===== config.mk =====
export PLATFORM = asap7
export DESIGN_NAME = btn_debounce
export DESIGN_NICKNAME = d
export VERILOG_FILES = /design/src/rtl/btn_debounce.sv
export SDC_FILE = /design/constraint.sdc
export NUM_CORES = 1
export LEC_CHECK = 0
export BUFFER_PORTS_ARGS = -buffer_cell BUFx2_ASAP7_75t_R
export CAP_MARGIN = 10
export CORE_ASPECT_RATIO = 1.4
export CORE_MARGIN = 1
export CORE_UTILIZATION = 50
export CORNER = BC
export DETAILED_ROUTE_END_ITERATION = 8
export GPL_TIMING_DRIVEN = 1
export PLACE_DENSITY_LB_ADDON = 0.1
export SETUP_SLACK_MARGIN = 30.0
export SYNTH_ARGS = -nofsm -noshare
export SYNTH_HDL_FRONTEND = slang
export SYNTH_SLANG_ARGS = --single-unit

===== constraint.sdc =====
# times in ps, capacitances in fF
create_clock -name i_clk -period 423 [get_ports i_clk]
set_clock_uncertainty 10 [all_clocks]
set_input_delay 42.3 -clock i_clk [delete_from_list [all_inputs] [get_ports i_clk]]
set_output_delay 42.3 -clock i_clk [all_outputs]
set_load 3 [all_outputs]

===== src/rtl/btn_debounce.sv =====
// Per-channel push-button debouncer: a 2-flop synchronizer feeding a 4-state
// confirm/hold FSM with a saturating stability counter, producing registered level and press strobe.
module btn_debounce #(
  parameter int unsigned N_BTN           = 3,
  parameter int unsigned DEBOUNCE_CYCLES = 1000000,
  parameter int unsigned CNT_WIDTH       = 20
) (
  input  logic             i_clk,
  input  logic             i_reset,
  input  logic [N_BTN-1:0] i_btn,
  output logic [N_BTN-1:0] o_level,
  output logic [N_BTN-1:0] o_pulse
);

  typedef enum logic [1:0] {
    IDLE,
    CHK_PRESS,
    PRESSED,
    CHK_RELEASE
  } stateT;

  localparam logic [CNT_WIDTH-1:0] LAST = CNT_WIDTH'(DEBOUNCE_CYCLES - 1);
  localparam logic [CNT_WIDTH-1:0] ONE  = CNT_WIDTH'(1);

  logic [N_BTN-1:0] syncMeta;
  logic [N_BTN-1:0] syncOut;

  always_ff @(posedge i_clk or posedge i_reset) begin
    if (i_reset) begin
      syncMeta <= '0;
      syncOut  <= '0;
    end else begin
      syncMeta <= i_btn;
      syncOut  <= syncMeta;
    end
  end

  for (genvar g = 0; g < N_BTN; g++) begin : gChan
    stateT                state;
    stateT                stateNext;
    logic [CNT_WIDTH-1:0] cnt;
    logic [CNT_WIDTH-1:0] cntNext;
    logic                 levelQ;
    logic                 levelNext;
    logic                 pulseQ;
    logic                 pulseNext;

    always_comb begin
      stateNext = state;
      cntNext   = cnt;
      levelNext = levelQ;
      pulseNext = 1'b0;
      case (state)
        IDLE: begin
          if (syncOut[g]) begin
            stateNext = CHK_PRESS;
            cntNext   = '0;
          end
        end
        CHK_PRESS: begin
          if (!syncOut[g]) begin
            stateNext = IDLE;
            cntNext   = '0;
          end else if (cnt == LAST) begin
            stateNext = PRESSED;
            levelNext = 1'b1;
            pulseNext = 1'b1;
          end else begin
            cntNext = cnt + ONE;
          end
        end
        PRESSED: begin
          if (!syncOut[g]) begin
            stateNext = CHK_RELEASE;
            cntNext   = '0;
          end
        end
        CHK_RELEASE: begin
          // A bounce back high simply resumes the held state; level never dropped.
          if (syncOut[g]) begin
            stateNext = PRESSED;
          end else if (cnt == LAST) begin
            stateNext = IDLE;
            levelNext = 1'b0;
          end else begin
            cntNext = cnt + ONE;
          end
        end
        default: stateNext = IDLE;
      endcase
    end

    always_ff @(posedge i_clk or posedge i_reset) begin
      if (i_reset) begin
        state  <= IDLE;
        cnt    <= '0;
        levelQ <= 1'b0;
        pulseQ <= 1'b0;
      end else begin
        state  <= stateNext;
        cnt    <= cntNext;
        levelQ <= levelNext;
        pulseQ <= pulseNext;
      end
    end

    assign o_level[g] = levelQ;
    assign o_pulse[g] = pulseQ;
  end

endmodule


===== asap7_excerpts/config.mk =====
# Excerpt of asap7/config.mk
# The design's config.mk overrides what is set with ?=.
export DONT_USE_CELLS          = *x1p*_ASAP7* *xp*_ASAP7*
export DONT_USE_CELLS          += SDF* ICG*
export IO_PLACER_H             ?= M4
export IO_PLACER_V             ?= M5
export MIN_ROUTING_LAYER       ?= M2
export MIN_CLK_ROUTING_LAYER   ?= M4
export MAX_ROUTING_LAYER       ?= M7

===== asap7_excerpts/tech.lef =====
# Excerpt of asap7/lef/asap7_tech_1x_201209.lef
LAYER M1
  TYPE ROUTING ;
  DIRECTION VERTICAL ;
  PITCH 0.036 ;
  WIDTH 0.018 ;
END M1
LAYER M2
  TYPE ROUTING ;
  DIRECTION HORIZONTAL ;
  WIDTH 0.018 ;
  PITCH 0.045 0.036 ;
END M2
LAYER M3
  TYPE ROUTING ;
  DIRECTION VERTICAL ;
  PITCH 0.036 ;
  WIDTH 0.018 ;
END M3
LAYER M4
  TYPE ROUTING ;
  DIRECTION HORIZONTAL ;
  PITCH 0.048 ;
  WIDTH 0.024 ;
END M4
LAYER M5
  TYPE ROUTING ;
  DIRECTION VERTICAL ;
  PITCH 0.048 ;
  WIDTH 0.024 ;
END M5
LAYER M6
  TYPE ROUTING ;
  DIRECTION HORIZONTAL ;
  PITCH 0.064 ;
  WIDTH 0.032 ;
END M6
LAYER M7
  TYPE ROUTING ;
  DIRECTION VERTICAL ;
  PITCH 0.064 ;
  WIDTH 0.032 ;
  TYPE ROUTING ;
  DIRECTION VERTICAL ;
END M7
# Excerpt of asap7/lef/asap7sc7p5t_28_R_1x_220121a.lef
SITE asap7sc7p5t
  CLASS CORE ;
  SIZE 0.054 BY 0.270 ;
END asap7sc7p5t

===== asap7_excerpts/setRC.tcl =====
# Excerpt of asap7/setRC.tcl
# Resistance in kohm and capacitance in fF, per um of wire. Final timing uses extracted values instead.
set_layer_rc -layer M2 -resistance 4.62311E-02 -capacitance 1.84542E-01
set_layer_rc -layer M3 -resistance 3.63251E-02 -capacitance 1.53955E-01
set_layer_rc -layer M4 -resistance 2.03083E-02 -capacitance 1.89434E-01
set_layer_rc -layer M5 -resistance 1.93005E-02 -capacitance 1.71593E-01
set_layer_rc -layer M6 -resistance 1.18619E-02 -capacitance 1.76146E-01
set_layer_rc -layer M7 -resistance 1.25311E-02 -capacitance 1.47030E-01
set_wire_rc -signal -resistance 3.23151E-02 -capacitance 1.73323E-01
set_wire_rc -clock -resistance 5.13971E-02 -capacitance 1.44549E-01

===== asap7_excerpts/cells.lib =====
/* Excerpt of the cell library that the flow read, with its values unchanged. Cells: for some kinds
   of gate, the type with the most instances after synthesis. Some cells of the worst setup path
   after synthesis are included. Some of that path's arcs have their delay table, with only the
   index points near the path's slews and loads. Units and nominal conditions, the same in each
   file, are given once. Everything else is left out. */
/* asap7/lib/NLDM/asap7sc7p5t_INVBUF_RVT_FF_nldm_220122.lib.gz */
library (asap7sc7p5t_INVBUF_RVT_FF_nldm_211120) {
  delay_model : table_lookup;
  capacitive_load_unit (1,ff);
  leakage_power_unit : "1pW";
  time_unit : "1ps";
  voltage_unit : "1V";
  nom_temperature : 0;
  nom_voltage : 0.77;
  operating_conditions (PVT_0P77V_0C) {
    process : 1;
    temperature : 0;
    voltage : 0.77;
  }
  cell (INVx1_ASAP7_75t_R) {
    area : 0.04374;
    leakage_power () {
      value : 32.6162;
    }
    pin (Y) {
      direction : output;
      function : "!A";
      max_capacitance : 46.08;
    }
    pin (A) {
      direction : input;
      capacitance : 0.683716;
    }
  }
}
/* asap7/lib/NLDM/asap7sc7p5t_OA_RVT_FF_nldm_211120.lib.gz */
library (asap7sc7p5t_OA_RVT_FF_nldm_211120) {
  cell (OAI21x1_ASAP7_75t_R) {
    area : 0.11664;
    leakage_power () {
      value : 91.5746;
    }
    pin (Y) {
      direction : output;
      function : "(!A1 * !A2) + (!B)";
      max_capacitance : 46.08;
    }
    pin (A1) {
      direction : input;
      capacitance : 1.23921;
    }
    pin (A2) {
      direction : input;
      capacitance : 1.07892;
    }
    pin (B) {
      direction : input;
      capacitance : 1.37889;
    }
  }
}
/* asap7/lib/NLDM/asap7sc7p5t_SIMPLE_RVT_FF_nldm_211120.lib.gz */
library (asap7sc7p5t_SIMPLE_RVT_FF_nldm_250407) {
  lu_table_template (delay_template_7x7) {
    variable_1 : input_net_transition;
    variable_2 : total_output_net_capacitance;
  }
  cell (AND2x2_ASAP7_75t_R) {
    area : 0.08748;
    cell_leakage_power : 91.3895;
    leakage_power () {
      value : 91.3895;
    }
    pin (Y) {
      direction : output;
      function : "(A * B)";
      max_capacitance : 92.16;
    }
    pin (A) {
      direction : input;
      capacitance : 0.565527;
    }
    pin (B) {
      direction : input;
      capacitance : 0.577011;
    }
  }
  cell (AND2x4_ASAP7_75t_R) {
    area : 0.1458;
    pin (Y) {
      direction : output;
      function : "(A * B)";
      max_capacitance : 184.32;
      timing () {
        related_pin : "B";
        timing_sense : positive_unate;
        timing_type : combinational;
        cell_rise (delay_template_7x7) {
          index_1 ("5, 10");
          index_2 ("2.88, 5.76");
          values ( \
            "14.0492, 16.5452", \
            "15.5063, 17.9984" \
          );
        }
      }
    }
    pin (A) {
      direction : input;
      capacitance : 1.12829;
    }
    pin (B) {
      direction : input;
      capacitance : 1.0873;
    }
  }
  cell (OR3x1_ASAP7_75t_R) {
    area : 0.08748;
    cell_leakage_power : 72.8067;
    leakage_power () {
      value : 72.8067;
    }
    pin (Y) {
      direction : output;
      function : "(A) + (B) + (C)";
      max_capacitance : 46.08;
    }
    pin (A) {
      direction : input;
      capacitance : 0.653695;
    }
    pin (B) {
      direction : input;
      capacitance : 0.613187;
    }
    pin (C) {
      direction : input;
      capacitance : 0.646268;
    }
  }
  cell (OR4x2_ASAP7_75t_R) {
    area : 0.11664;
    pin (Y) {
      direction : output;
      function : "(A) + (B) + (C) + (D)";
      max_capacitance : 92.16;
      timing () {
        related_pin : "B";
        timing_sense : positive_unate;
        timing_type : combinational;
        cell_fall (delay_template_7x7) {
          index_1 ("10, 20");
          index_2 ("2.88, 5.76, 11.52");
          values ( \
            "34.1029, 39.3493, 47.9398", \
            "36.2135, 41.4584, 50.0531" \
          );
        }
      }
      timing () {
        related_pin : "C";
        timing_sense : positive_unate;
        timing_type : combinational;
        cell_fall (delay_template_7x7) {
          index_1 ("5, 10, 20, 40");
          index_2 ("2.88, 5.76");
          values ( \
            "34.4198, 39.6615", \
            "35.3186, 40.5636", \
            "37.0467, 42.2917", \
            "40.4303, 45.6838" \
          );
        }
      }
    }
    pin (A) {
      direction : input;
      capacitance : 0.656953;
    }
    pin (B) {
      direction : input;
      capacitance : 0.61397;
    }
    pin (C) {
      direction : input;
      capacitance : 0.611683;
    }
    pin (D) {
      direction : input;
      capacitance : 0.629715;
    }
  }
  cell (OR5x1_ASAP7_75t_R) {
    area : 0.11664;
    pin (Y) {
      direction : output;
      function : "(A) + (B) + (C) + (D) + (E)";
      max_capacitance : 46.08;
      timing () {
        related_pin : "E";
        timing_sense : positive_unate;
        timing_type : combinational;
        cell_fall (delay_template_7x7) {
          index_1 ("20, 40, 80");
          index_2 ("1.44, 2.88, 5.76, 11.52");
          values ( \
            "36.968, 42.1233, 50.6051, 65.3382", \
            "39.3605, 44.5211, 53.0345, 67.7755", \
            "42.4702, 47.7857, 56.4203, 71.3412" \
          );
        }
      }
    }
    pin (A) {
      direction : input;
      capacitance : 0.56734;
    }
    pin (B) {
      direction : input;
      capacitance : 0.522478;
    }
    pin (C) {
      direction : input;
      capacitance : 0.520474;
    }
    pin (D) {
      direction : input;
      capacitance : 0.52088;
    }
    pin (E) {
      direction : input;
      capacitance : 0.561649;
    }
  }
  cell (XOR2x2_ASAP7_75t_R) {
    area : 0.16038;
    pin (Y) {
      direction : output;
      function : "(A * !B) + (!A * B)";
      max_capacitance : 92.16;
      timing () {
        related_pin : "B";
        timing_sense : non_unate;
        timing_type : combinational;
        cell_rise (delay_template_7x7) {
          index_1 ("20, 40, 80");
          index_2 ("1.44, 2.88");
          values ( \
            "28.3523, 30.9757", \
            "32.7811, 35.3928", \
            "39.2371, 41.8523" \
          );
        }
      }
    }
    pin (A) {
      direction : input;
      capacitance : 0.995826;
    }
    pin (B) {
      direction : input;
      capacitance : 1.08174;
    }
  }
}
/* asap7/lib/NLDM/asap7sc7p5t_SEQ_RVT_FF_nldm_220123.lib */
library (asap7sc7p5t_SEQ_RVT_FF_nldm_220123) {
  lu_table_template (delay_template_7x7) {
    variable_1 : input_net_transition;
    variable_2 : total_output_net_capacitance;
  }
  cell (DFFASRHQNx1_ASAP7_75t_R) {
    area : 0.37908;
    leakage_power () {
      value : 190.671;
    }
    pin (QN) {
      direction : output;
      function : "IQN";
      max_capacitance : 46.08;
      timing () {
        related_pin : "CLK";
        timing_sense : non_unate;
        timing_type : rising_edge;
        cell_fall (delay_template_7x7) {
          index_1 ("5, 10");
          index_2 ("2.88, 5.76");
          values ( \
            "46.7566, 56.3899", \
            "48.2945, 57.9249" \
          );
        }
      }
    }
    pin (CLK) {
      direction : input;
      capacitance : 0.503152;
    }
    pin (D) {
      direction : input;
      capacitance : 0.623429;
    }
    pin (RESETN) {
      direction : input;
      capacitance : 0.802909;
    }
    pin (SETN) {
      direction : input;
      capacitance : 1.16446;
    }
    ff (IQN,IQNN) {
      clear : "!SETN";
      clocked_on : "CLK";
      next_state : "!D";
      preset : "!RESETN";
    }
  }
}

After elaboration in Yosys (flattened, before gate mapping) --
Index checks and enable logic that the tools add are counted.
Word-level totals: bits of input ports 5, bits in registers 78, output and inout port bits 6
Cells by class: reduce and logical (&&, ||, !) cells 15, equal/unequal tests 36, $add $sub $neg 3, multiplexer cells 63
Operator list (number):
- 20-bit two-way mux | 15
- 20-bit case mux with 4 select lines | 3
- 20-bit by 1-bit adder with 20-bit output (second input constant) | 3
- 20-bit equality test (second input constant) | 3
- 2-bit two-way mux | 18
- 2-bit inequality test (second input constant) | 18
- 2-bit case mux with 4 select lines | 3
- 1-bit two-way mux | 21
- 3-bit inequality test (second input constant) | 6
- 5-bit AND reduction | 3
- 2-bit equality test (second input constant) | 6
- 4-bit AND reduction | 3
- 3-bit AND reduction | 3
- 2-bit by 1-bit equality test with 1-bit output (second input constant) | 3
- 2-bit logical NOT | 3
- 1-bit case mux with 2 select lines | 3
- 2-bit nonzero test | 3

Depth between registers and ports, before layout --
depth after elaboration 4, mapped depth 8

Worst setup path before layout --
OpenSTA, ideal clock, no wires.
kind reg-to-reg, start point register gChan[0].cnt[0], end point register gChan[0].cnt[17], path slack 152.0 ps, path buffers 0, arrival 246.5 ps, cell stages (with the launch flop) 7, cells stage by stage DFFASRHQNx1 OR3x1 OR4x2 OR4x2 OR5x1 XOR2x2 AND2x4
On the way: longest elaborated chain between the ends 4, elaborated cells between the ends (all ways) 6, those cells by class add/sub: 1; eq/ne: 1; mux: 4
RTL lines:
- start, declared | line 41 | logic [CNT_WIDTH-1:0] cnt;
- start signal, assigned | line 101 | cnt <= cntNext;
- 20-bit by 1-bit adder with 20-bit output or 20-bit equality test (tied branches)
- 20-bit two-way mux * | line 64, 82
- 20-bit two-way mux, on equally long branches | line 80, 61
- 20-bit case mux with 4 select lines * | line 53 | case (state)
Mark *: on every way between the ends. The rest lies on a longest branch, timed or not. The select of a mux whose other input is x is not followed. A chain may end at the register's enable or synchronous reset.

Worst setup path in the final report --
Ends and elaborated chain as after synthesis.

Use of the excerpt's cells after synthesis --
Cells by type:
- DFFASRHQNx1 | number 78, area of all instances 29.568 µm²
- INVx1 | number 42, area of all instances 1.837 µm²
- AND2x2 | number 28, area of all instances 2.449 µm²
- OR3x1 | number 28, area of all instances 2.449 µm²
- OAI21x1 | number 26, area of all instances 3.033 µm²
- XOR2x2 | number 17, area of all instances 2.726 µm²
- OR5x1 | number 8, area of all instances 0.933 µm²
- OR4x2 | number 2, area of all instances 0.233 µm²
- AND2x4 | number 1, area of all instances 0.146 µm²
- types not in the excerpt (25) | number 179, area of all instances 17.715 µm²
- all cells | number 409, area of all instances 61.090 µm²

Slew, load and delay along the worst setup path after synthesis --
OpenSTA, ideal clock, no wires.
Launch: kind reg-to-reg, launch clock arrival 0.0 ps
Arc by arc:
- DFFASRHQNx1 | pins CLK to QN, edge in and out rise to fall, input transition 0.0 ps, fanout 6, load capacitance 4.80 fF, arc delay 51.6 ps, arrival at the output 51.6 ps
- OR3x1 | pins A to Y, edge in and out fall to fall, input transition 35.9 ps, fanout 3, load capacitance 2.29 fF, arc delay 30.8 ps, arrival at the output 82.4 ps
- OR4x2 | pins B to Y, edge in and out fall to fall, input transition 16.7 ps, fanout 5, load capacitance 3.83 fF, arc delay 37.2 ps, arrival at the output 119.7 ps
- OR4x2 | pins C to Y, edge in and out fall to fall, input transition 18.4 ps, fanout 7, load capacitance 5.10 fF, arc delay 40.8 ps, arrival at the output 160.5 ps
- OR5x1 | pins E to Y, edge in and out fall to fall, input transition 21.7 ps, fanout 4, load capacitance 3.43 fF, arc delay 44.0 ps, arrival at the output 204.5 ps
- XOR2x2 | pins B to Y, edge in and out fall to rise, input transition 25.4 ps, fanout 1, load capacitance 1.09 fF, arc delay 28.9 ps, arrival at the output 233.4 ps
- AND2x4 | pins B to Y, edge in and out rise to rise, input transition 8.4 ps, fanout 1, load capacitance 0.62 fF, arc delay 13.1 ps, arrival at the output 246.5 ps
At the end point: arrival 246.5 ps, required time 398.4 ps, path slack 152.0 ps

==> summary.md <==
The floorplan step defined a die boundary enclosing 171 sq um. The number of buffers on the longest clock path is 2. The prevailing post-synth register cell was DFFASRHQNx1_ASAP7_75t_R. From left edge to right edge, the die measures 11.3 um.

Total half-perimeter wirelength after legalization and detailed placement: 657 um. Ranked by total cell area, the synthesized netlist is headed by DFFASRHQNx1_ASAP7_75t_R (48%), OAI21x1_ASAP7_75t_R (5.0%), XOR2x2_ASAP7_75t_R (4.5%). The via count of the first global-routing pass came out at 3623. The worst setup path is captured at a register.

Dividing the detail-routed wire length by the instance count gives 1.57 um. The share of flip-flops with an asynchronous set or reset was 100%. Most common cell type on the critical path: OR4x2_ASAP7_75t_R. The path class of the tightest hold or removal check is in2reg.

In this run the count of I/O pins placed on the die edge is 11. Once layout is done, the placed cells without fillers occupy 68.5 sq um. In this run the number of H-tree levels came out at 3. In this run, post-CTS repair resized a total of 0 instances. The floorplan step defined a core boundary enclosing 120 sq um.

The DRC violation count after routing came out at 0. The share of the synthesized area in the top cell type was 48.4%. The total negative setup slack came out at 0 ps. Compared with the post-synthesis result, the final layout area differs by 12.1%.

After clock tree synthesis, the clock-pin slew on the worst setup and hold paths is 18 ps. In this design, the stage delay of the slowest critical-path cell is 58 ps. After detailed placement, the design holds a cell count of 573.

The number of warnings issued by yosys is 1, and the compound-gate portion of the synthesized area is 13.1%. The run gives 1600 um as the global-route wire length before repair. Entering global routing, the biggest net connects 62 pins. For this configuration, the core starts out at a cell density of 50.8%. The floorplan die height is 15.1 um. The final wirelength came out at 934 um. In this run the remaining antenna-violating nets after routing total 0. Each instance of the synthesized netlist takes up on average 0.149 sq um. After the last flow step, the layout net total stands at 499. The largest total area in the synthesized netlist belongs to DFFASRHQNx1_ASAP7_75t_R. Once placement finished, the instance area stood at 66.6 sq um. STA classifies the critical path startpoint as a register. After technology mapping, the gate count stands at 409. For this run the aggregate overflow at the end of global routing stands at 0. Arithmetic-cell share of the synthesized area counting full adders, half adders and majority gates: 0%. TritonCTS built the clock tree. Setup violations remaining at the end of the flow were counted as 0. The synthesized design contains 78 register bits. Static timing analysis puts the maximum clock frequency at 3510 MHz. Most frequent cell after synthesis: DFFASRHQNx1_ASAP7_75t_R.

The iteration count of the initial detailed-routing pass is 4, and the total power density per cell area is 5370 nW/um^2. The logs give 7.13% for the total global-route track usage and 48.4% for the sequential cell area fraction in the yosys report. The run gives 0 as the final count of pins violating max slew.

Clock tree synthesis selected as its root buffer the cell BUFx4_ASAP7_75t_R. Main combinational cell family by area after synthesis: simple AND/OR/NAND/NOR gates. Routability-driven placement finished with a final weighted congestion of 0.520.

After Yosys synthesis, and, or, nand and nor cells account for 25.8% of the synthesized area. At the pin with the least slew margin, the transition time is 191 ps. Slowest cell on the critical path: DFFASRHQNx1_ASAP7_75t_R. The tightest hold path in the finished design has a slack of 5.94 ps.

The run finished with clean final reports. The floorplan has 48 rows. In the finished design, the share of the clock period the worst path needs comes to 67.3%.

After clock tree synthesis, the setup repair step added 0 buffers. The commonest cells after synthesis are DFFASRHQNx1_ASAP7_75t_R (78), INVx1_ASAP7_75t_R (42), AND2x2_ASAP7_75t_R (28), OR3x1_ASAP7_75t_R (28), OAI21x1_ASAP7_75t_R (26). After detailed routing, the number of vias per cell comes to 6.38. The tool flagged a number of max-cap violations equal to 0. Measured against its own limit, the worst slew margin works out to 40.3%.

For this block, the via count after detailed routing is 3798. For this design, the sink count on the clock tree is 78. Data on the critical path arrives at its endpoint at 308 ps.

After layout, the minimum clock period comes to 285 ps. The number of inserted diodes was 0; the clock insertion delay at the later pin of the skew report was 47 ps. The finished layout holds 595 standard cells, fillers aside. Input and output buffers added on the ports amount to 10. After clock tree synthesis, the flow added hold-fix buffers numbering 6.

In this design, the largest share of critical-path delay is due to simple AND/OR/NAND/NOR gates. The maximum net fanout on the critical path was 7; the data required time of the critical path was 446 ps. Of the total synthesized cell area, the portion taken by XOR and XNOR cells is 7.09%.

The distinct cell type count of the synthesized netlist came out at 34. By startpoint and endpoint, the worst setup path is classified as reg2reg. Number of hold-slack violations in the final timing report: 0. Setup repair after global routing left no endpoint under its margin. The detailed router finished its first iteration with 135 violations.

The mapped cell area is 61.1 sq um. The number of buffer and inverter stages on the critical path is 0, and the number of buffers created by CTS is 9. Of the cells placed in the final design, the portion with a size suffix greater than 1 is 27.5%.

The run gives 0.0312 uW as the standby leakage power. Walking the worst path, the cells encountered are OR3x1 > OR4x2 > OR4x2 > OR5x1 > XOR2x2 > AND2x4. Across the VDD grid, the largest voltage drop is 1.86 mV.
==> through the flow <==
step	setup slack (ps)	total power, uW	util, %
global route	133	381	56.9
floorplan	152	205	-
finish	138	367	56.9
CTS	139	371	56.9
global placement	146	208	55.3
detailed placement	143	209	55.3
==> tightest hold or removal path, stage by stage <==
cell and delay [ps]:
BUFx2_ASAP7_75t_R 10, BUFx2_ASAP7_75t_R 12, BUFx2_ASAP7_75t_R 12
==> cells by family (layout without fill, tap and decap cells) <==
group / count (synthesis) / after routing
AOI/OAI and AO/OA: 74 / 74
other: 1 / 78
DFF: 78 / 78
and+or+nand+nor: 167 / 167
xor gates and xnor gates: 27 / 27
buffers and inverters: 62 / 75
==> cell type report <==
class / count / area, sq um
Fill cell: 671 / 51.9
Sequential cell: 78 / 29.6
Multi-Input combinational cell: 268 / 28.1
Tie cell: 78 / 3.41
Tap cell: 96 / 2.80
Inverter: 42 / 1.85
Timing Repair Buffer: 17 / 1.25
Clock buffer: 13 / 1.21
Clock inverter: 3 / 0.248
==> cell usage in the layout (no fill, tap or decap), types with 2 or more instances in the layout <==
cell type,Yosys,layout
NOR3x1_ASAP7_75t_R,2,2
OA21x2_ASAP7_75t_R,13,13
OR4x2_ASAP7_75t_R,2,2
XOR2x2_ASAP7_75t_R,17,17
OR4x1_ASAP7_75t_R,15,15
NAND2x1_ASAP7_75t_R,9,9
OR3x4_ASAP7_75t_R,2,2
AND2x2_ASAP7_75t_R,28,28
AND3x1_ASAP7_75t_R,24,24
AO21x1_ASAP7_75t_R,19,19
TIEHIx1_ASAP7_75t_R,1,78
BUFx2_ASAP7_75t_R,17,20
INVx1_ASAP7_75t_R,42,41
OR5x1_ASAP7_75t_R,8,8
DFFASRHQNx1_ASAP7_75t_R,78,78
OR3x1_ASAP7_75t_R,28,28
NOR2x1_ASAP7_75t_R,16,16
INVx3_ASAP7_75t_R,0,2
BUFx4_ASAP7_75t_R,0,9
OAI21x1_ASAP7_75t_R,26,26
OA211x2_ASAP7_75t_R,12,12
AND5x1_ASAP7_75t_R,3,3
AND4x1_ASAP7_75t_R,10,10
XNOR2x2_ASAP7_75t_R,10,10
OR2x2_ASAP7_75t_R,15,15
==> routing by layer <==
layer	GRT usage [%]	vias to the layer above	wire, um
M7	0	-	0
M6	0	0	0
M5	2.28	0	22
M4	1.55	23	45
M3	15.3	121	518
M2	15.5	2159	347
M1	-	1495	-
==> final timing paths <==
kind	start	to	slack [ps]	cells after the start
max	gChan[0].cnt[0]	gChan[0].cnt[17]	138	6
min	i_btn[0]	syncMeta[0]	6	3
max reg2reg	gChan[0].cnt[0]	gChan[0].cnt[17]	138	6
min reg2reg	syncMeta[0]	syncOut[0]	21	1
max in group asynchronous	i_reset	gChan[0].cnt[15]	285	3
min in group asynchronous	i_reset	syncMeta[1]	31	2
==> sequential cells by signal, summed over array words and instances (netlist names) <==
name,count
gChan.cnt,60
gChan.state,6
syncMeta,3
gChan.levelQ,3
gChan.pulseQ,3
syncOut,3
==> power by group <==
part           internal [uW]  leakage (uW)  total (uW)  switching, uW
registers                164       0.00797         170           5.24
clock network           67.2       0.00104         162           95.0
logic                   11.3        0.0222        35.7           24.3
(Power assumes the default switching activity.)
